This design was run with modified .lib files in place of the original ASAP7 PDK's. Gate delays, capacitances and power were changed (see the excerpt below), so these are not the results of the original ASAP7. The PDK's .lef, .gds and wire RC files are unchanged.

--- src/rtl/mcs4_rom_arb.sv ---
// mcs4_rom_arb: MCS-4 ROM emulation that shares one program memory between CPU fetches and a host port.
// The phase tracker follows CPU sync, and a host request waits only when it collides with an A3 fetch.
module mcs4_rom_arb (
   input  logic        clk,
   input  logic        rst,
   input  logic        sync,
   input  logic [3:0]  cpu_dbus,
   output logic [3:0]  rom_dout,
   output logic        mem_en,
   output logic        mem_we,
   output logic [11:0] mem_addr,
   output logic [7:0]  mem_wdata,
   input  logic [7:0]  mem_rdata,
   input  logic        host_req,
   input  logic        host_we,
   input  logic [11:0] host_addr,
   input  logic [7:0]  host_wdata,
   output logic        host_gnt,
   output logic        host_rvalid,
   output logic [7:0]  host_rdata,
   output logic        locked,
   output logic        sync_err
);

   typedef enum logic [2:0] {A1, A2, A3, M1, M2, X1, X2, X3} phase_t;

   phase_t     phase, phase_nxt;
   logic       locked_q, sync_err_q, rvalid_q;
   logic [3:0] addr_lo, addr_mid, fetch_buf;
   logic       fetch, grant;

   always_ff @(posedge clk) begin
      if (rst) phase <= A1;
      else     phase <= phase_nxt;
   end

   always_comb begin
      phase_nxt = sync ? A1 : phase_t'(phase + 3'd1);
   end

   // Only the low nibble of the fetched byte is replayed in M2, so only it is held.
   always_ff @(posedge clk) begin
      if (rst) begin
         locked_q   <= 1'b0;
         sync_err_q <= 1'b0;
         addr_lo    <= 4'h0;
         addr_mid   <= 4'h0;
         fetch_buf  <= 4'h0;
         rvalid_q   <= 1'b0;
      end else begin
         if (sync) locked_q <= 1'b1;
         if (sync && locked_q && phase != X3) sync_err_q <= 1'b1;
         if (locked_q && phase == A1) addr_lo <= cpu_dbus;
         if (locked_q && phase == A2) addr_mid <= cpu_dbus;
         if (locked_q && phase == M1) fetch_buf <= mem_rdata[3:0];
         rvalid_q <= grant && !host_we;
      end
   end

   // The A3 fetch always wins the memory; the host takes every other cycle.
   always_comb begin
      fetch       = !rst && locked_q && phase == A3;
      grant       = !rst && host_req && !fetch;
      mem_en      = fetch || grant;
      mem_we      = grant && host_we;
      mem_addr    = fetch ? {cpu_dbus, addr_mid, addr_lo} : grant ? host_addr : 12'h000;
      mem_wdata   = mem_we ? host_wdata : 8'h00;
      host_gnt    = grant;
      host_rvalid = !rst && rvalid_q;
      host_rdata  = host_rvalid ? mem_rdata : 8'h00;
      rom_dout    = (rst || !locked_q) ? 4'h0 :
                    phase == M1 ? mem_rdata[7:4] :
                    phase == M2 ? fetch_buf : 4'h0;
      locked      = !rst && locked_q;
      sync_err    = !rst && sync_err_q;
   end

endmodule

--- config.mk ---
export PLATFORM = asap7
export DESIGN_NAME = mcs4_rom_arb
export DESIGN_NICKNAME = d
export VERILOG_FILES = /design/src/rtl/mcs4_rom_arb.sv
export SDC_FILE = /design/constraint.sdc
export NUM_CORES = 1
export LEC_CHECK = 0
export ABC_CLOCK_PERIOD_IN_PS = 260
export BC_NLDM_LIB_FILES = /design/modified/asap7sc7p5t_AO_RVT_FF_nldm_211120.lib /design/modified/asap7sc7p5t_INVBUF_RVT_FF_nldm_220122.lib /design/modified/asap7sc7p5t_OA_RVT_FF_nldm_211120.lib /design/modified/asap7sc7p5t_SIMPLE_RVT_FF_nldm_211120.lib /design/modified/asap7sc7p5t_SEQ_RVT_FF_nldm_220123.lib
export BUFFER_PORTS_ARGS = -buffer_cell BUFx2_ASAP7_75t_R
export CAP_MARGIN = 30
export CELL_PAD_IN_SITES_DETAIL_PLACEMENT = 1
export CELL_PAD_IN_SITES_GLOBAL_PLACEMENT = 2
export CORE_ASPECT_RATIO = 2
export CORE_MARGIN = 1.5
export CORE_UTILIZATION = 23
export CORNER = BC
export DETAILED_ROUTE_END_ITERATION = 8
export PLACE_DENSITY = 0.86
export SLEW_MARGIN = 20
export SYNTH_ARGS = -nofsm -noshare
export SYNTH_HDL_FRONTEND = slang
export SYNTH_SLANG_ARGS = --single-unit
--- constraint.sdc ---
# times in ps, capacitances in fF
create_clock -name clk -period 260 [get_ports clk]
set_input_delay 39 -clock clk [delete_from_list [all_inputs] [get_ports clk]]
set_output_delay 39 -clock clk [all_outputs]
set_load 2 [all_outputs]
--- asap7_excerpts/config.mk ---
# Excerpt of asap7/config.mk
# The design's config.mk overrides what is set with ?=.
export DONT_USE_CELLS          = *x1p*_ASAP7* *xp*_ASAP7*
export DONT_USE_CELLS          += SDF* ICG*
export PLACE_DENSITY ?= 0.60
export MIN_ROUTING_LAYER       ?= M2
export MIN_CLK_ROUTING_LAYER   ?= M4
export MAX_ROUTING_LAYER       ?= M7
--- asap7_excerpts/tech.lef ---
# Excerpt of asap7/lef/asap7_tech_1x_201209.lef
LAYER M2
  TYPE ROUTING ;
  DIRECTION HORIZONTAL ;
  WIDTH 0.018 ;
  PITCH 0.045 0.036 ;
END M2
LAYER M3
  TYPE ROUTING ;
  DIRECTION VERTICAL ;
  PITCH 0.036 ;
  WIDTH 0.018 ;
END M3
LAYER M4
  TYPE ROUTING ;
  DIRECTION HORIZONTAL ;
  PITCH 0.048 ;
  WIDTH 0.024 ;
END M4
LAYER M5
  TYPE ROUTING ;
  DIRECTION VERTICAL ;
  PITCH 0.048 ;
  WIDTH 0.024 ;
END M5
LAYER M6
  TYPE ROUTING ;
  DIRECTION HORIZONTAL ;
  PITCH 0.064 ;
  WIDTH 0.032 ;
END M6
LAYER M7
  TYPE ROUTING ;
  DIRECTION VERTICAL ;
  PITCH 0.064 ;
  WIDTH 0.032 ;
  TYPE ROUTING ;
  DIRECTION VERTICAL ;
END M7
# Excerpt of asap7/lef/asap7sc7p5t_28_R_1x_220121a.lef
SITE asap7sc7p5t
  CLASS CORE ;
  SIZE 0.054 BY 0.270 ;
END asap7sc7p5t
--- asap7_excerpts/setRC.tcl ---
# Excerpt of asap7/setRC.tcl
# kohm/um and fF/um, for estimates until the routed wires are extracted.
set_layer_rc -layer M2 -resistance 4.62311E-02 -capacitance 1.84542E-01
set_layer_rc -layer M3 -resistance 3.63251E-02 -capacitance 1.53955E-01
set_layer_rc -layer M4 -resistance 2.03083E-02 -capacitance 1.89434E-01
set_layer_rc -layer M5 -resistance 1.93005E-02 -capacitance 1.71593E-01
set_layer_rc -layer M6 -resistance 1.18619E-02 -capacitance 1.76146E-01
set_layer_rc -layer M7 -resistance 1.25311E-02 -capacitance 1.47030E-01
set_wire_rc -signal -resistance 3.23151E-02 -capacitance 1.73323E-01
set_wire_rc -clock -resistance 5.13971E-02 -capacitance 1.44549E-01
--- asap7_excerpts/modified/cells.lib ---
/* Modified .lib (not the original ASAP7 values) */
/* Excerpt of the modified library that the flow read. It holds, for a selection of cell families,
   the type with the most instances after synthesis of the first run. Some cells of the worst setup
   path after layout of the first run are included. Delay tables are given for some arcs of that
   path, cut to the rows and columns near its slews and loads. Of an arc's conditions, only those
   that set its delay on the path are kept. The other tables are samples, cut to their first index
   points. Units and nominal conditions, the same in each file, are given once. Everything else is
   left out. */
/* /design/modified/asap7sc7p5t_AO_RVT_FF_nldm_211120.lib (modified) */
library (asap7sc7p5t_AO_RVT_FF_nldm_211120) {
  delay_model : table_lookup;
  capacitive_load_unit (1,ff);
  leakage_power_unit : "1pW";
  time_unit : "1ps";
  voltage_unit : "1V";
  nom_voltage : 0.77;
  lu_table_template (delay_template_7x7_x1) {
    variable_1 : input_net_transition;
    variable_2 : total_output_net_capacitance;
  }
  power_lut_template (power_template_7x7_x1) {
    variable_1 : input_transition_time;
    variable_2 : total_output_net_capacitance;
  }
  cell (AO32x1_ASAP7_75t_R) {
    area : 0.11664;
    leakage_power () {
      value : 49.4401;
    }
    pin (Y) {
      direction : output;
      function : "(A1 * A2 * A3) + (B1 * B2)";
      max_capacitance : 46.08;
      timing () {
        related_pin : "A1";
        timing_sense : positive_unate;
        timing_type : combinational;
        when : "(A2 * A3 * B1 * !B2)";
        cell_fall (delay_template_7x7_x1) {
          index_1 ("5, 10, 20, 40");
          index_2 ("0.72, 1.44");
          values ( \
            "22.4901, 25.3407", \
            "23.743, 26.5738", \
            "26.2839, 29.127", \
            "30.4886, 33.4334" \
          );
        }
      }
      internal_power () {
        related_pin : "B2";
        when : "(!A1 * !A2 * !A3 * B1)";
        rise_power (power_template_7x7_x1) {
          index_1 ("5, 10, 20");
          index_2 ("0.72, 1.44");
          values ( \
            "0.117114, 0.121375", \
            "0.113782, 0.117744", \
            "0.110522, 0.111966" \
          );
        }
      }
    }
    pin (A1) {
      direction : input;
      capacitance : 0.600408;
    }
    pin (A2) {
      direction : input;
      capacitance : 0.507316;
    }
    pin (A3) {
      direction : input;
      capacitance : 0.558844;
    }
    pin (B1) {
      direction : input;
      capacitance : 0.524782;
    }
    pin (B2) {
      direction : input;
      capacitance : 0.478536;
    }
  }
}
/* /design/modified/asap7sc7p5t_INVBUF_RVT_FF_nldm_220122.lib (modified) */
library (asap7sc7p5t_INVBUF_RVT_FF_nldm_211120) {
  lu_table_template (delay_template_7x7_x1) {
    variable_1 : input_net_transition;
    variable_2 : total_output_net_capacitance;
  }
  cell (BUFx2_ASAP7_75t_R) {
    area : 0.0729;
    leakage_power () {
      value : 68.7131;
    }
    pin (Y) {
      direction : output;
      function : "A";
      max_capacitance : 92.16;
    }
    pin (A) {
      direction : input;
      capacitance : 0.461634;
    }
  }
  cell (BUFx3_ASAP7_75t_R) {
    area : 0.08748;
    pin (Y) {
      direction : output;
      function : "A";
      max_capacitance : 92.16;
      timing () {
        related_pin : "A";
        timing_sense : positive_unate;
        timing_type : combinational;
        cell_fall (delay_template_7x7_x1) {
          index_1 ("5, 10");
          index_2 ("1.44, 2.88");
          values ( \
            "20.0892, 22.7464", \
            "22.7522, 25.4113" \
          );
        }
      }
    }
    pin (A) {
      direction : input;
      capacitance : 0.55481;
    }
  }
  cell (BUFx6f_ASAP7_75t_R) {
    area : 0.1458;
    pin (Y) {
      direction : output;
      function : "A";
      max_capacitance : 184.32;
      timing () {
        related_pin : "A";
        timing_sense : positive_unate;
        timing_type : combinational;
        cell_fall (delay_template_7x7_x1) {
          index_1 ("20, 40");
          index_2 ("5.76, 11.52");
          values ( \
            "29.8398, 34.3118", \
            "37.2735, 41.9529" \
          );
        }
      }
    }
    pin (A) {
      direction : input;
      capacitance : 1.06653;
    }
  }
  cell (INVx1_ASAP7_75t_R) {
    area : 0.04374;
    leakage_power () {
      value : 26.093;
    }
    pin (Y) {
      direction : output;
      function : "!A";
      max_capacitance : 46.08;
    }
    pin (A) {
      direction : input;
      capacitance : 0.738413;
    }
  }
  cell (INVx2_ASAP7_75t_R) {
    area : 0.05832;
    pin (Y) {
      direction : output;
      function : "!A";
      max_capacitance : 92.16;
      timing () {
        related_pin : "A";
        timing_sense : negative_unate;
        timing_type : combinational;
        cell_fall (delay_template_7x7_x1) {
          index_1 ("40, 80");
          index_2 ("1.44, 2.88");
          values ( \
            "13.5824, 19.4468", \
            "16.7817, 24.5618" \
          );
        }
      }
    }
    pin (A) {
      direction : input;
      capacitance : 1.42609;
    }
  }
}
/* /design/modified/asap7sc7p5t_OA_RVT_FF_nldm_211120.lib (modified) */
library (asap7sc7p5t_OA_RVT_FF_nldm_211120) {
  lu_table_template (delay_template_7x7_x1) {
    variable_1 : input_net_transition;
    variable_2 : total_output_net_capacitance;
  }
  cell (OA211x2_ASAP7_75t_R) {
    area : 0.11664;
    leakage_power () {
      value : 61.5272;
    }
    pin (Y) {
      direction : output;
      function : "(A1 * B * C) + (A2 * B * C)";
      max_capacitance : 92.16;
      timing () {
        related_pin : "A1";
        timing_sense : positive_unate;
        timing_type : combinational;
        cell_rise (delay_template_7x7_x1) {
          index_1 ("5, 10, 20");
          index_2 ("1.44, 2.88");
          values ( \
            "31.7488, 36.4793", \
            "34.0771, 38.6507", \
            "38.5598, 43.2445" \
          );
        }
      }
    }
    pin (A1) {
      direction : input;
      capacitance : 0.551989;
    }
    pin (A2) {
      direction : input;
      capacitance : 0.581827;
    }
    pin (B) {
      direction : input;
      capacitance : 0.445757;
    }
    pin (C) {
      direction : input;
      capacitance : 0.456206;
    }
  }
}
/* /design/modified/asap7sc7p5t_SIMPLE_RVT_FF_nldm_211120.lib (modified) */
library (asap7sc7p5t_SIMPLE_RVT_FF_nldm_250407) {
  lu_table_template (delay_template_7x7) {
    variable_1 : input_net_transition;
    variable_2 : total_output_net_capacitance;
  }
  power_lut_template (power_template_7x7) {
    variable_1 : input_transition_time;
    variable_2 : total_output_net_capacitance;
  }
  cell (AND3x1_ASAP7_75t_R) {
    area : 0.08748;
    cell_leakage_power : 63.1927;
    leakage_power () {
      value : 63.1927;
    }
    pin (Y) {
      direction : output;
      function : "(A * B * C)";
      max_capacitance : 46.08;
      timing () {
        related_pin : "A";
        timing_sense : positive_unate;
        timing_type : combinational;
        cell_rise (delay_template_7x7) {
          index_1 ("5, 10");
          index_2 ("0.72, 1.44, 2.88");
          values ( \
            "21.9671, 25.5373, 31.6337", \
            "23.7184, 27.2688, 33.3557" \
          );
        }
      }
      internal_power () {
        related_pin : "C";
        rise_power (power_template_7x7) {
          index_1 ("5, 10");
          index_2 ("0.72, 1.44, 2.88");
          values ( \
            "0.282457, 0.290128, 0.299384", \
            "0.274129, 0.281717, 0.291002" \
          );
        }
      }
    }
    pin (A) {
      direction : input;
      capacitance : 0.633722;
    }
    pin (B) {
      direction : input;
      capacitance : 0.594074;
    }
    pin (C) {
      direction : input;
      capacitance : 0.626054;
    }
  }
  cell (NAND2x1_ASAP7_75t_R) {
    area : 0.08748;
    cell_leakage_power : 37.9719;
    leakage_power () {
      value : 37.9719;
    }
    pin (Y) {
      direction : output;
      function : "(!A) + (!B)";
      max_capacitance : 46.08;
      timing () {
        related_pin : "A";
        timing_sense : negative_unate;
        timing_type : combinational;
        cell_rise (delay_template_7x7) {
          index_1 ("5, 10, 20");
          index_2 ("0.72, 1.44");
          values ( \
            "12.4855, 15.7091", \
            "15.1243, 18.3672", \
            "19.7938, 23.6523" \
          );
        }
      }
    }
    pin (A) {
      direction : input;
      capacitance : 0.809235;
    }
    pin (B) {
      direction : input;
      capacitance : 0.810412;
    }
  }
  cell (NOR2x1_ASAP7_75t_R) {
    area : 0.08748;
    cell_leakage_power : 31.6523;
    leakage_power () {
      value : 31.6523;
    }
    pin (Y) {
      direction : output;
      function : "(!A * !B)";
      max_capacitance : 46.08;
      timing () {
        related_pin : "A";
        timing_sense : negative_unate;
        timing_type : combinational;
        cell_rise (delay_template_7x7) {
          index_1 ("5, 10");
          index_2 ("0.72, 1.44, 2.88");
          values ( \
            "9.19834, 11.7593, 16.7682", \
            "10.8506, 13.4933, 18.5272" \
          );
        }
      }
    }
    pin (A) {
      direction : input;
      capacitance : 0.91513;
    }
    pin (B) {
      direction : input;
      capacitance : 0.92752;
    }
  }
  cell (OR4x1_ASAP7_75t_R) {
    area : 0.10206;
    cell_leakage_power : 57.3637;
    leakage_power () {
      value : 57.3637;
    }
    pin (Y) {
      direction : output;
      function : "(A) + (B) + (C) + (D)";
      max_capacitance : 46.08;
    }
    pin (A) {
      direction : input;
      capacitance : 0.47299;
    }
    pin (B) {
      direction : input;
      capacitance : 0.441824;
    }
    pin (C) {
      direction : input;
      capacitance : 0.44088;
    }
    pin (D) {
      direction : input;
      capacitance : 0.453919;
    }
  }
  cell (OR4x2_ASAP7_75t_R) {
    area : 0.11664;
    pin (Y) {
      direction : output;
      function : "(A) + (B) + (C) + (D)";
      max_capacitance : 92.16;
      timing () {
        related_pin : "C";
        timing_sense : positive_unate;
        timing_type : combinational;
        cell_fall (delay_template_7x7) {
          index_1 ("10, 20");
          index_2 ("2.88, 5.76");
          values ( \
            "58.9821, 67.7412", \
            "61.868, 70.6271" \
          );
        }
      }
    }
    pin (A) {
      direction : input;
      capacitance : 0.473006;
    }
    pin (B) {
      direction : input;
      capacitance : 0.442058;
    }
    pin (C) {
      direction : input;
      capacitance : 0.440412;
    }
    pin (D) {
      direction : input;
      capacitance : 0.453395;
    }
  }
  cell (XOR2x2_ASAP7_75t_R) {
    area : 0.16038;
    cell_leakage_power : 91.4776;
    leakage_power () {
      value : 91.4776;
    }
    pin (Y) {
      direction : output;
      function : "(A * !B) + (!A * B)";
      max_capacitance : 92.16;
      timing () {
        related_pin : "A";
        timing_sense : non_unate;
        timing_type : combinational;
        cell_rise (delay_template_7x7) {
          index_1 ("5, 10");
          index_2 ("1.44, 2.88, 5.76");
          values ( \
            "24.6444, 27.4026, 32.0978", \
            "26.2099, 28.9724, 33.6667" \
          );
        }
      }
    }
    pin (A) {
      direction : input;
      capacitance : 1.07549;
    }
    pin (B) {
      direction : input;
      capacitance : 1.16828;
    }
  }
}
/* /design/modified/asap7sc7p5t_SEQ_RVT_FF_nldm_220123.lib (modified) */
library (asap7sc7p5t_SEQ_RVT_FF_nldm_220123) {
  lu_table_template (delay_template_7x7) {
    variable_1 : input_net_transition;
    variable_2 : total_output_net_capacitance;
  }
  power_lut_template (passive_power_template_7x1) {
    variable_1 : input_transition_time;
  }
  cell (DFFHQNx1_ASAP7_75t_R) {
    area : 0.2916;
    leakage_power () {
      value : 122.065;
    }
    pin (QN) {
      direction : output;
      function : "IQN";
      max_capacitance : 46.08;
      timing () {
        related_pin : "CLK";
        timing_sense : non_unate;
        timing_type : rising_edge;
        cell_rise (delay_template_7x7) {
          index_1 ("20, 40");
          index_2 ("2.88, 5.76, 11.52");
          values ( \
            "70.4728, 84.2411, 108.336", \
            "76.0749, 89.8415, 113.936" \
          );
        }
      }
    }
    pin (CLK) {
      direction : input;
      capacitance : 0.485469;
      internal_power () {
        when : "(!D * !QN)";
        fall_power (passive_power_template_7x1) {
          index_1 ("5, 10");
          values ( \
            "0.423364, 0.419947" \
          );
        }
      }
    }
    pin (D) {
      direction : input;
      capacitance : 0.577855;
    }
    ff (IQN,IQNN) {
      clocked_on : "CLK";
      next_state : "!D";
    }
  }
}
# results with the modified .lib
* The excerpt's cells in the synthesized netlist of the first run
** Cells by type
- INVx1 :: count 21, total area 0.919 µm²
- DFFHQNx1 :: count 18, total area 5.249 µm²
- AND3x1 :: count 16, total area 1.400 µm²
- AO32x1 :: count 13, total area 1.516 µm²
- OA211x2 :: count 8, total area 0.933 µm²
- BUFx2 :: count 8, total area 0.583 µm²
- OR4x1 :: count 5, total area 0.510 µm²
- NOR2x1 :: count 5, total area 0.437 µm²
- BUFx6f :: count 3, total area 0.437 µm²
- BUFx3 :: count 3, total area 0.262 µm²
- INVx2 :: count 2, total area 0.117 µm²
- XOR2x2 :: count 1, total area 0.160 µm²
- OR4x2 :: count 1, total area 0.117 µm²
- NAND2x1 :: count 1, total area 0.087 µm²
- other types (8) :: count 39, total area 4.170 µm²
- all cells :: count 144, total area 16.898 µm²

* Slew, load and delay along the final worst setup path of the first run
Extracted parasitics: loads include the wires, and delays are computed at the effective capacitance, not at the whole load.
** Launch
- Path kind :: reg-to-output
- Clock arrival at the launching flip-flop :: 63.0 ps
** Arcs
- DFFHQNx1 :: timing arc CLK to QN, edges rise to rise, wire delay to the input 0.0 ps, slew at the input 22.7 ps, load capacitance 3.40 fF, cell delay 73.6 ps
- INVx2 :: timing arc A to Y, edges rise to fall, wire delay to the input 0.2 ps, slew at the input 44.2 ps, load capacitance 1.17 fF, cell delay 12.8 ps
- OR4x2 :: timing arc C to Y, edges fall to fall, wire delay to the input 0.1 ps, slew at the input 16.7 ps, load capacitance 4.31 fF, cell delay 65.0 ps
- BUFx6f :: timing arc A to Y, edges fall to fall, wire delay to the input 0.3 ps, slew at the input 34.3 ps, load capacitance 6.11 fF, cell delay 34.6 ps
- AO32x1 :: timing arc A1 to Y, edges fall to fall, wire delay to the input 2.2 ps, slew at the input 17.9 ps, load capacitance 0.59 fF, cell delay 25.2 ps
- BUFx3 :: timing arc A to Y, edges fall to fall, wire delay to the input 0.0 ps, slew at the input 9.8 ps, load capacitance 2.58 fF, cell delay 24.6 ps
** End of the path
- Arrival time :: 302.1 ps
- Data required time :: 221.0 ps
- Slack :: -81.1 ps

# results with the modified .lib
==> results.cfg, run 1 <==
[cts]
cts_buffers = 3
clk_path_buf_depth = 2
cts_sinks = 18
h-tree-depth = 1
clk_latency_ps = 63
root_buffer = BUFx4
path_clk_slew_ps = 23
cts_tree = built

[synthesis]
syn_area_per_cell_um2 = 0.1173
ys_ff_latch = 18
ys_warn_count = 1
ys_types = 22
synth_top_area_cell = DFFHQNx1
yosys-top-cells-area = DFFHQNx1 (31%), AO32x1 (9.0%), AND3x1 (8.3%)
synth_cells = 144
seq_area_frac_synth_pct = 31.06
syn_area_um2 = 16.90
syn_nets = 181
synth_top_area_share_pct = 31.06

[drt]
drt_iter0_markers = 77
drc = 0
postRouteAntennaNets = 0
drt-total-wl_um = 613
post_drt_wl_per_cell_um = 1.916
vias = 1785
dr.pass1.iters = 4
detail_route.vias_per_cell = 5.578

[floorplanning]
row_count = 44
die_area_um2 = 137.0
ioPinCount = 75
initial_utilization_pct = 23.52
die_y_um = 15.12
core-area_um2 = 71.85
die_x_um = 9.060

[timing]
setup_viol = 28
relSlewSlack_pct = 79.09
tightest_slew_ps = 66.90
finalCriticalPeriod_ps = 341.1
period_share_pct = 131.2
setup_slack_ps = -81.15
whs_ps = 17.94
rsz0062_at_grt = true
fmax_mhz = 2931
finalHoldViolations = 0
slew_violations = 0
finClkSkew_ps = 1.517

[critical_path]
reg2reg_slack_ps = 10
crit_type = register to output pin
endpoint_kind = output pin
worstPathRequired_ps = 221
critPathMaxFanout = 7
cp.arrival_ps = 302
startpoint_type = register

[place]
dp_hpwl_um = 496.2
dp.cells = 307
place_ws_ps = -12.19
place_congestion = 0.5315
io_buffers = 74

[finish]
n_fill_cell = 475
final_common_cell = BUFx2
final_cell_mix = BUFx2 (57), BUFx3 (33), INVx1 (21)
layout.cells.non_filler = 320
utilization_pct = 37.85
area_growth_pct = 60.92
fin_nets = 271
drive_above_1_share_pct = 58.62
num_antenna_cells = 0

[run]
max_cap_viol_count = 0

[pwr]
p_leak_nw = 14.33
p_per_area_nw_per_um2 = 6304
finalPower_w = 0.0001714
vdd.ir_drop.worst_v = 0.001355

[outcome]
violations = setup timing
status = finished, violations left

[min_path]
hold_path.class = input pin to register

[global_route]
grt_overflow = 0
grt_first_pass_wirelength_um = 894
grt_max_degree = 16
grt_pass1_vias = 1760
grt_usage_pct = 5.273
-- cells in the mapped netlist (all sizes together) --
cell type  instances
NOR2               5
OR2                2
AO32              13
AND4               5
INV               23
NAND2              1
XOR2               1
OR5                4
OR4                6
DFFHQN            18
AND5               5
OA211              8
OR3                1
AND2              13
AND3              16
OA21               5
BUF               14
AOI211             4
-- path summary, 6_finish.rpt --
kind | startpoint | to | cells after the start
max | phase[0] | mem_addr[9] | 5
min | host_we | rvalid_q | 4
max reg2reg | phase[0] | fetch_buf[3] | 4
min reg2reg | addr_lo[1] | addr_lo[1] | 1
-- logic make-up after synthesis --
kind of cell | after synthesis | share of synthesized area (%)
XOR/XNOR | 1 | 0.9491
AO/OA/AOI/OAI | 30 | 21.66
buffers and inverters | 37 | 13.72
AND/OR/NAND/NOR | 58 | 32.61
flip-flops | 18 | 31.06
-- power by group --
group / internal [W] / switching [W]
sequential: 0.0000636 / 0.00000334
clock: 0.0000190 / 0.0000291
combinational: 0.0000268 / 0.0000296
-- cell type report --
class	count	area (µm²)	share of cell area, %
Multi-Input combinational cell	90	9.856	36.25
Timing Repair Buffer	98	8.179	30.08
Sequential cell	18	5.249	19.30
Tap cell	88	2.566	9.437
Inverter	23	1.035	3.807
Clock buffer	3	0.3062	1.126
-- worst max-delay path, stage by stage (launching register included) --
cell,delay [ps]
DFFHQNx1,74
INVx2,13
OR4x2,65
BUFx6f,35
AO32x1,25
BUFx3,25
-- metal layers --
metal | global-route usage [%] | routed length [µm]
M2 | 8.461 | 192
M3 | 11.48 | 316
M4 | 3.057 | 72
M5 | 2.553 | 31
M6 | 0 | 0
M7 | 0 | 0
-- sequential cells by signal, summed over array words and instances, names as in the netlist --
name	count
addr_lo	4
addr_mid	4
phase	3
locked_q	1
rvalid_q	1
fetch_buf	4
sync_err_q	1
-- metrics by stage --
stage | TNS (ps) | instance area, µm²
CTS | -2063 | 26.77
detailed placement | -171.7 | 25.00
finish | -2056 | 27.19
global placement | -123.0 | 25.00
global route | -2273 | 27.19
floorplan | 0 | 16.90
-- repair_timing --
action,4_1_cts,5_1_grt
gates resized for setup,32,3
hold buffers,2,0
pin swaps,15,5
cloned,2,1
endpoints found under the hold margin,2,0
setup buffers,3,2
setup endpoints to repair,33,28
Note: power is estimated with default switching activity, not from simulation.
==> inputs of run 2 (changes only) <==
--- a/config.mk
+++ b/config.mk
@@ -5,7 +5,7 @@
 export SDC_FILE = /design/constraint.sdc
 export NUM_CORES = 1
 export LEC_CHECK = 0
-export ABC_CLOCK_PERIOD_IN_PS = 260
+export ABC_CLOCK_PERIOD_IN_PS = 270
 export BC_NLDM_LIB_FILES = /design/modified/asap7sc7p5t_AO_RVT_FF_nldm_211120.lib /design/modified/asap7sc7p5t_INVBUF_RVT_FF_nldm_220122.lib /design/modified/asap7sc7p5t_OA_RVT_FF_nldm_211120.lib /design/modified/asap7sc7p5t_SIMPLE_RVT_FF_nldm_211120.lib /design/modified/asap7sc7p5t_SEQ_RVT_FF_nldm_220123.lib
 export BUFFER_PORTS_ARGS = -buffer_cell BUFx2_ASAP7_75t_R
 export CAP_MARGIN = 30
==> constraint.sdc (replaced) <==
# times in ps, capacitances in fF
create_clock -name clk -period 270 [get_ports clk]
set_input_delay 40.5 -clock clk [delete_from_list [all_inputs] [get_ports clk]]
set_output_delay 40.5 -clock clk [all_outputs]
set_load 2 [all_outputs]
# results with the modified .lib
==> run 2 against run 1 <==
  * The flow still finishes with violations (setup timing)
  * Clock power is 21% higher
  * Hold slack better by 0.65 ps
  * Sequential share of layout area is 0.85 points lower
  * Cell area is 5.2% higher
  * Combinational power is 3% higher
  * Cell count is 2.2% higher
  * Total power is 5.8% higher
  * Register-to-register slack worse by 7 ps
  * Wire length is 7.7% higher
  * Non-clock buffer count is 3 higher
  * Critical path depth is 1 lower
  * Critical path type unchanged
  * Largest power group unchanged
  * Highest routed layer unchanged
==> results.cfg, run 2 (synthesized netlist as in run 1, its figures left out) <==
[cts]
path_clk_slew_ps = 27
clk_latency_ps = 65
h-tree-depth = 1
root_buffer = BUFx4
cts_sinks = 18
cts_tree = built
clk_path_buf_depth = 2
cts_buffers = 3

[critical_path]
cp.arrival_ps = 293
crit_slowest_cell = DFFHQNx1
max_stage_delay_ps = 78
critPathMaxFanout = 6
startpoint_type = register
crit_path_cell_trace = INVx2, OR4x2, AO32x1, BUFx3
worstPathRequired_ps = 230
reg2reg_slack_ps = 3
crit_type = register to output pin
r2r_cells = 6
endpoint_kind = output pin
rr_startpoint = phase[0]
r2r-end = addr_lo[3]

[place]
place_area_um2 = 24.86
io_buffers = 74
dp_hpwl_um = 496.1
dp.cells = 306
place_congestion = 0.5084

[floorplanning]
row_count = 44
initial_utilization_pct = 23.52
die_area_um2 = 137.0
die_y_um = 15.12
core-area_um2 = 71.85
ioPinCount = 75
die_x_um = 9.060

[global_route]
globalRoute.busiestLayer = M3
grt_max_degree = 16
grt_pass1_vias = 1880
grtUsagem2_pct = 8.534
grt_overflow = 0
grt_first_pass_wirelength_um = 958
use_m3_pct = 13.34
grt_use_m4_pct = 2.996
grt_usage_pct = 5.705

[timing]
fmax_mhz = 3003
tightest_slew_ps = 62.10
period_share_pct = 123.3
finClkSkew_ps = 3.223
slew_violations = 0
finalCriticalPeriod_ps = 333.0
setup_viol = 28
rsz0062_at_grt = true
relSlewSlack_pct = 80.60
setup_slack_ps = -63.04
finalHoldViolations = 0
whs_ps = 18.59

[pwr]
vdd.ir_drop.worst_v = 0.002387
finalPower_w = 0.0001814
p_per_area_nw_per_um2 = 6343
p_leak_nw = 15.39

[finish]
num_antenna_cells = 0
area_growth_pct = 69.29
final_common_cell = BUFx2
final_cell_mix = BUFx2 (48), BUFx3 (39), INVx1 (18)
design_area_um2 = 28.61
largestRegisters = addr_lo (4), addr_mid (4), fetch_buf (4)
utilization_pct = 39.81
drive_above_1_share_pct = 62.76
fin_nets = 277
layout.cells.non_filler = 327

[min_path]
hold_start = rst
hold_path.class = input pin to register
holdPathStages = 3
hold_end = addr_lo[1]

[drt]
detail_route.vias_per_cell = 5.740
post_drt_wl_per_cell_um = 2.018
drt-total-wl_um = 660
drt_iter0_markers = 51
dr.pass1.iters = 2
postRouteAntennaNets = 0
vias = 1877
drc = 0

[outcome]
status = finished, violations left
violations = setup timing

[run]
max_cap_viol_count = 0
-- run 2: changes by cell type in the layout (fill, tap and decap cells not counted), moves of 2 or more --
cell | before | now
BUFx2 | 57 | 48
BUFx6f | 7 | 15
BUFx3 | 33 | 39
INVx1 | 21 | 18
INVx2 | 2 | 5
OR4x2 | 1 | 4
AND2x2 | 11 | 13
AND2x4 | 2 | 0
DFFHQNx1 | 18 | 16
DFFHQNx2 | 0 | 2
-- run 2: per-layer routing --
metal  part of all wire (%)  routed length (µm)
M2                       30                 200
M3                       53                 353
M4                       11                  71
M5                      5.2                  34
M6                        0                   0
M7                        0                   0
-- run 2: layout make-up --
class,instances,area (µm²)
fill,478,43.24
timing repair buffer,101,8.952
inverter,23,1.079
sequential,18,5.278
multi-input combinational,93,10.28
tap,88,2.566
clock buffer,4,0.4520
-- run 2: per-stage QoR --
| stage | setup TNS [ps] | setup WS, ps |
|---|---|---|
| floorplan | 0 | 11.26 |
| global placement | -130.9 | -10.29 |
| detailed placement | -192.6 | -14.02 |
| CTS | -1464 | -58.14 |
| global route | -1728 | -68.38 |
| finish | -1570 | -63.04 |
-- run 2: worst max-delay path by stage --
stage,from,end,slack [ps],cells past startpoint
finish,phase[0],mem_addr[5],-63,4
global route,phase[0],mem_addr[6],-68,4
CTS,phase[0],mem_we,-58,4
detailed placement,phase[0],mem_addr[8],-14,4
global placement,phase[0],mem_addr[8],-10,4
floorplan,phase[2],mem_we,11,4
-- run 2: critical path: cells and delay by family, from the launching register on --
kind	cells	cell delay [ps]
buf+inv	2	46
simple gates	1	71
compound gates	1	30
flops	1	78
-- run 2: what timing repair did --
item / 4_1_cts / 5_1_grt
hold buffers: 2 / 0
hold endpoints to repair: 2 / 0
setup buffers: 9 / 3
pin swaps: 27 / 7
setup endpoints to repair: 28 / 32
gates resized for setup: 51 / 8
cloned: 4 / 0
-- run 2: power by group --
group / leakage, nW / switching (W) / total (W) / internal [W]
Combinational: 12.7 / 0.0000297 / 0.0000579 / 0.0000283
Sequential: 2.44 / 0.00000376 / 0.0000651 / 0.0000614
Clock: 0.283 / 0.0000312 / 0.0000584 / 0.0000272
==> inputs of run 3 (changes only) <==
--- a/config.mk
+++ b/config.mk
@@ -13,10 +13,11 @@
 export CELL_PAD_IN_SITES_GLOBAL_PLACEMENT = 2
 export CORE_ASPECT_RATIO = 2
 export CORE_MARGIN = 1.5
-export CORE_UTILIZATION = 23
+export CORE_UTILIZATION = 24
 export CORNER = BC
+export CTS_BUF_LIST = BUFx8_ASAP7_75t_R
 export DETAILED_ROUTE_END_ITERATION = 8
-export PLACE_DENSITY = 0.86
+export PLACE_DENSITY = 0.89
 export SLEW_MARGIN = 20
 export SYNTH_ARGS = -nofsm -noshare
 export SYNTH_HDL_FRONTEND = slang
# results with the modified .lib
==> run 3 against run 2 <==
  * The flow still finishes with violations (setup timing)
  * Setup slack gained 12 ps
  * Global-route usage about the same
  * Sequential share of layout area is 0.32 points higher
  * Sequential cell count unchanged
  * Critical path depth unchanged
  * Cell area decreased by 1.4%
==> results.cfg, run 3 (synthesized netlist as in run 1, its figures left out) <==
[outcome]
violations = setup timing
status = finished, violations left

[global_route]
grt_overflow = 0
grtUsagem2_pct = 8.775
use_m3_pct = 12.78
grt_usage_pct = 5.708
grt_use_m4_pct = 3.044
grt_max_degree = 16
grt_first_pass_wirelength_um = 961
globalRoute.busiestLayer = M3
grt_pass1_vias = 1911

[place]
place_ws_ps = -17.14
place_congestion = 0.5362
dp_hpwl_um = 491.2
io_buffers = 74

[critical_path]
critPathMaxFanout = 6
r2r_cells = 5
worstPathRequired_ps = 230
endpoint_kind = output pin
rr_startpoint = phase[1]
r2r-end = fetch_buf[1]
crit_type = register to output pin
reg2reg_slack_ps = -7
startpoint_type = register
cp.arrival_ps = 281

[finish]
drive_above_1_share_pct = 61.37
n_fill_cell = 474
largestRegisters = addr_lo (4), addr_mid (4), fetch_buf (4)
multiInputGateArea_um2 = 10.29
final_common_cell = BUFx2
num_antenna_cells = 0
final-seq-area_um2 = 5.293
fin_nets = 271
final_cell_mix = BUFx2 (47), BUFx3 (36), INVx1 (18)
area_growth_pct = 66.87

[floorplanning]
die_y_um = 14.87
die_area_um2 = 132.8
initial_utilization_pct = 24.73
die_x_um = 8.933
ioPinCount = 75
core-area_um2 = 68.34
row_count = 43

[timing]
tightest_slew_ps = 62.46
relSlewSlack_pct = 80.48
finClkSkew_ps = 1.566
finalHoldViolations = 0
fmax_mhz = 3111
setup_slack_ps = -51.49
finalCriticalPeriod_ps = 321.5
setup_viol = 32
slew_violations = 0
period_share_pct = 119.1
rsz0062_at_grt = true

[cts]
h-tree-depth = 1
root_buffer = BUFx8
clk_path_buf_depth = 2
cts_buffers = 3
cts_tree = built
clk_latency_ps = 56
hold_buffers = 0
cts_sinks = 18
path_clk_slew_ps = 17

[drt]
dr.pass1.iters = 2
drt_iter0_markers = 33
post_drt_wl_per_cell_um = 1.987
detail_route.vias_per_cell = 5.680
postRouteAntennaNets = 0
drt-total-wl_um = 634
vias = 1812
drc = 0

[pwr]
vdd.ir_drop.worst_v = 0.003451
p_per_area_nw_per_um2 = 6994
finalPower_w = 0.0001972
p_leak_nw = 15.32

[min_path]
hold_start = host_we
holdPathStages = 3
hold_path.class = input pin to register
hold_end = rvalid_q

[run]
max_cap_viol_count = 0
[run 3: power by group]
group	internal (W)	leakage, nW	switching (W)
registers	0.0000615	2.48	0.00000385
logic	0.0000263	12.4	0.0000286
clock network	0.0000459	0.481	0.0000309
total	0.000134	15.3	0.0000634
[run 3: worst max path at each step]
| stage | start | to | slack, ps | depth (start not counted) |
|---|---|---|---|---|
| 2_1_floorplan | phase[2] | mem_we | 11 | 4 |
| 3_3_place_gp | phase[0] | mem_addr[6] | -14 | 4 |
| 3_5_place_dp | phase[2] | mem_we | -17 | 4 |
| 4_1_cts | phase[0] | mem_we | -49 | 4 |
| 5_1_grt | phase[0] | mem_addr[9] | -57 | 4 |
| 6_report | phase[0] | mem_addr[2] | -51 | 4 |
[run 3: metrics by stage]
| stage | utilization (%) | setup TNS, ps | instances | instance area [µm²] | hold slack (ps) |
|---|---|---|---|---|---|
| 2_1_floorplan | - | 0 | 144 | 16.90 | 43.79 |
| 3_3_place_gp | 36.29 | -192.5 | 304 | 24.80 | 59.41 |
| 3_5_place_dp | 36.29 | -257.7 | 304 | 24.80 | 59.48 |
| 4_1_cts | 41.09 | -1224 | 318 | 28.08 | 6.106 |
| 5_1_grt | 41.26 | -1453 | 319 | 28.20 | 6.499 |
| 6_report | 41.26 | -1271 | 319 | 28.20 | 6.422 |
[run 3: worst max-delay path, stage by stage, from the launching register on]
cell and delay [ps]:
DFFHQNx1 76, INVx2 21, OR4x2 71, AO32x1 30
BUFx3 25
[run 3: timing repair]
item	4_1_cts	5_1_grt
gates cloned	4	0
setup buffers	6	2
endpoints found under the setup margin	28	32
gates resized for setup	51	4
pin swaps	27	8
[run 3: cell type report]
type / count / area share (%)
timing repair buffer: 95 / 29.52
multi-input combinational: 93 / 36.50
sequential: 18 / 18.77
inverter: 23 / 3.826
clock buffer: 4 / 2.482
tap: 86 / 8.893
[run 3: per-layer routing]
layer	vias to the layer above	share of wire [%]	wire length, µm
M4	33	11	71
M1	719	-	-
M2	933	30	192
M3	127	52	331
M5	0	6.0	38
M6	0	0	0
M7	-	0	0
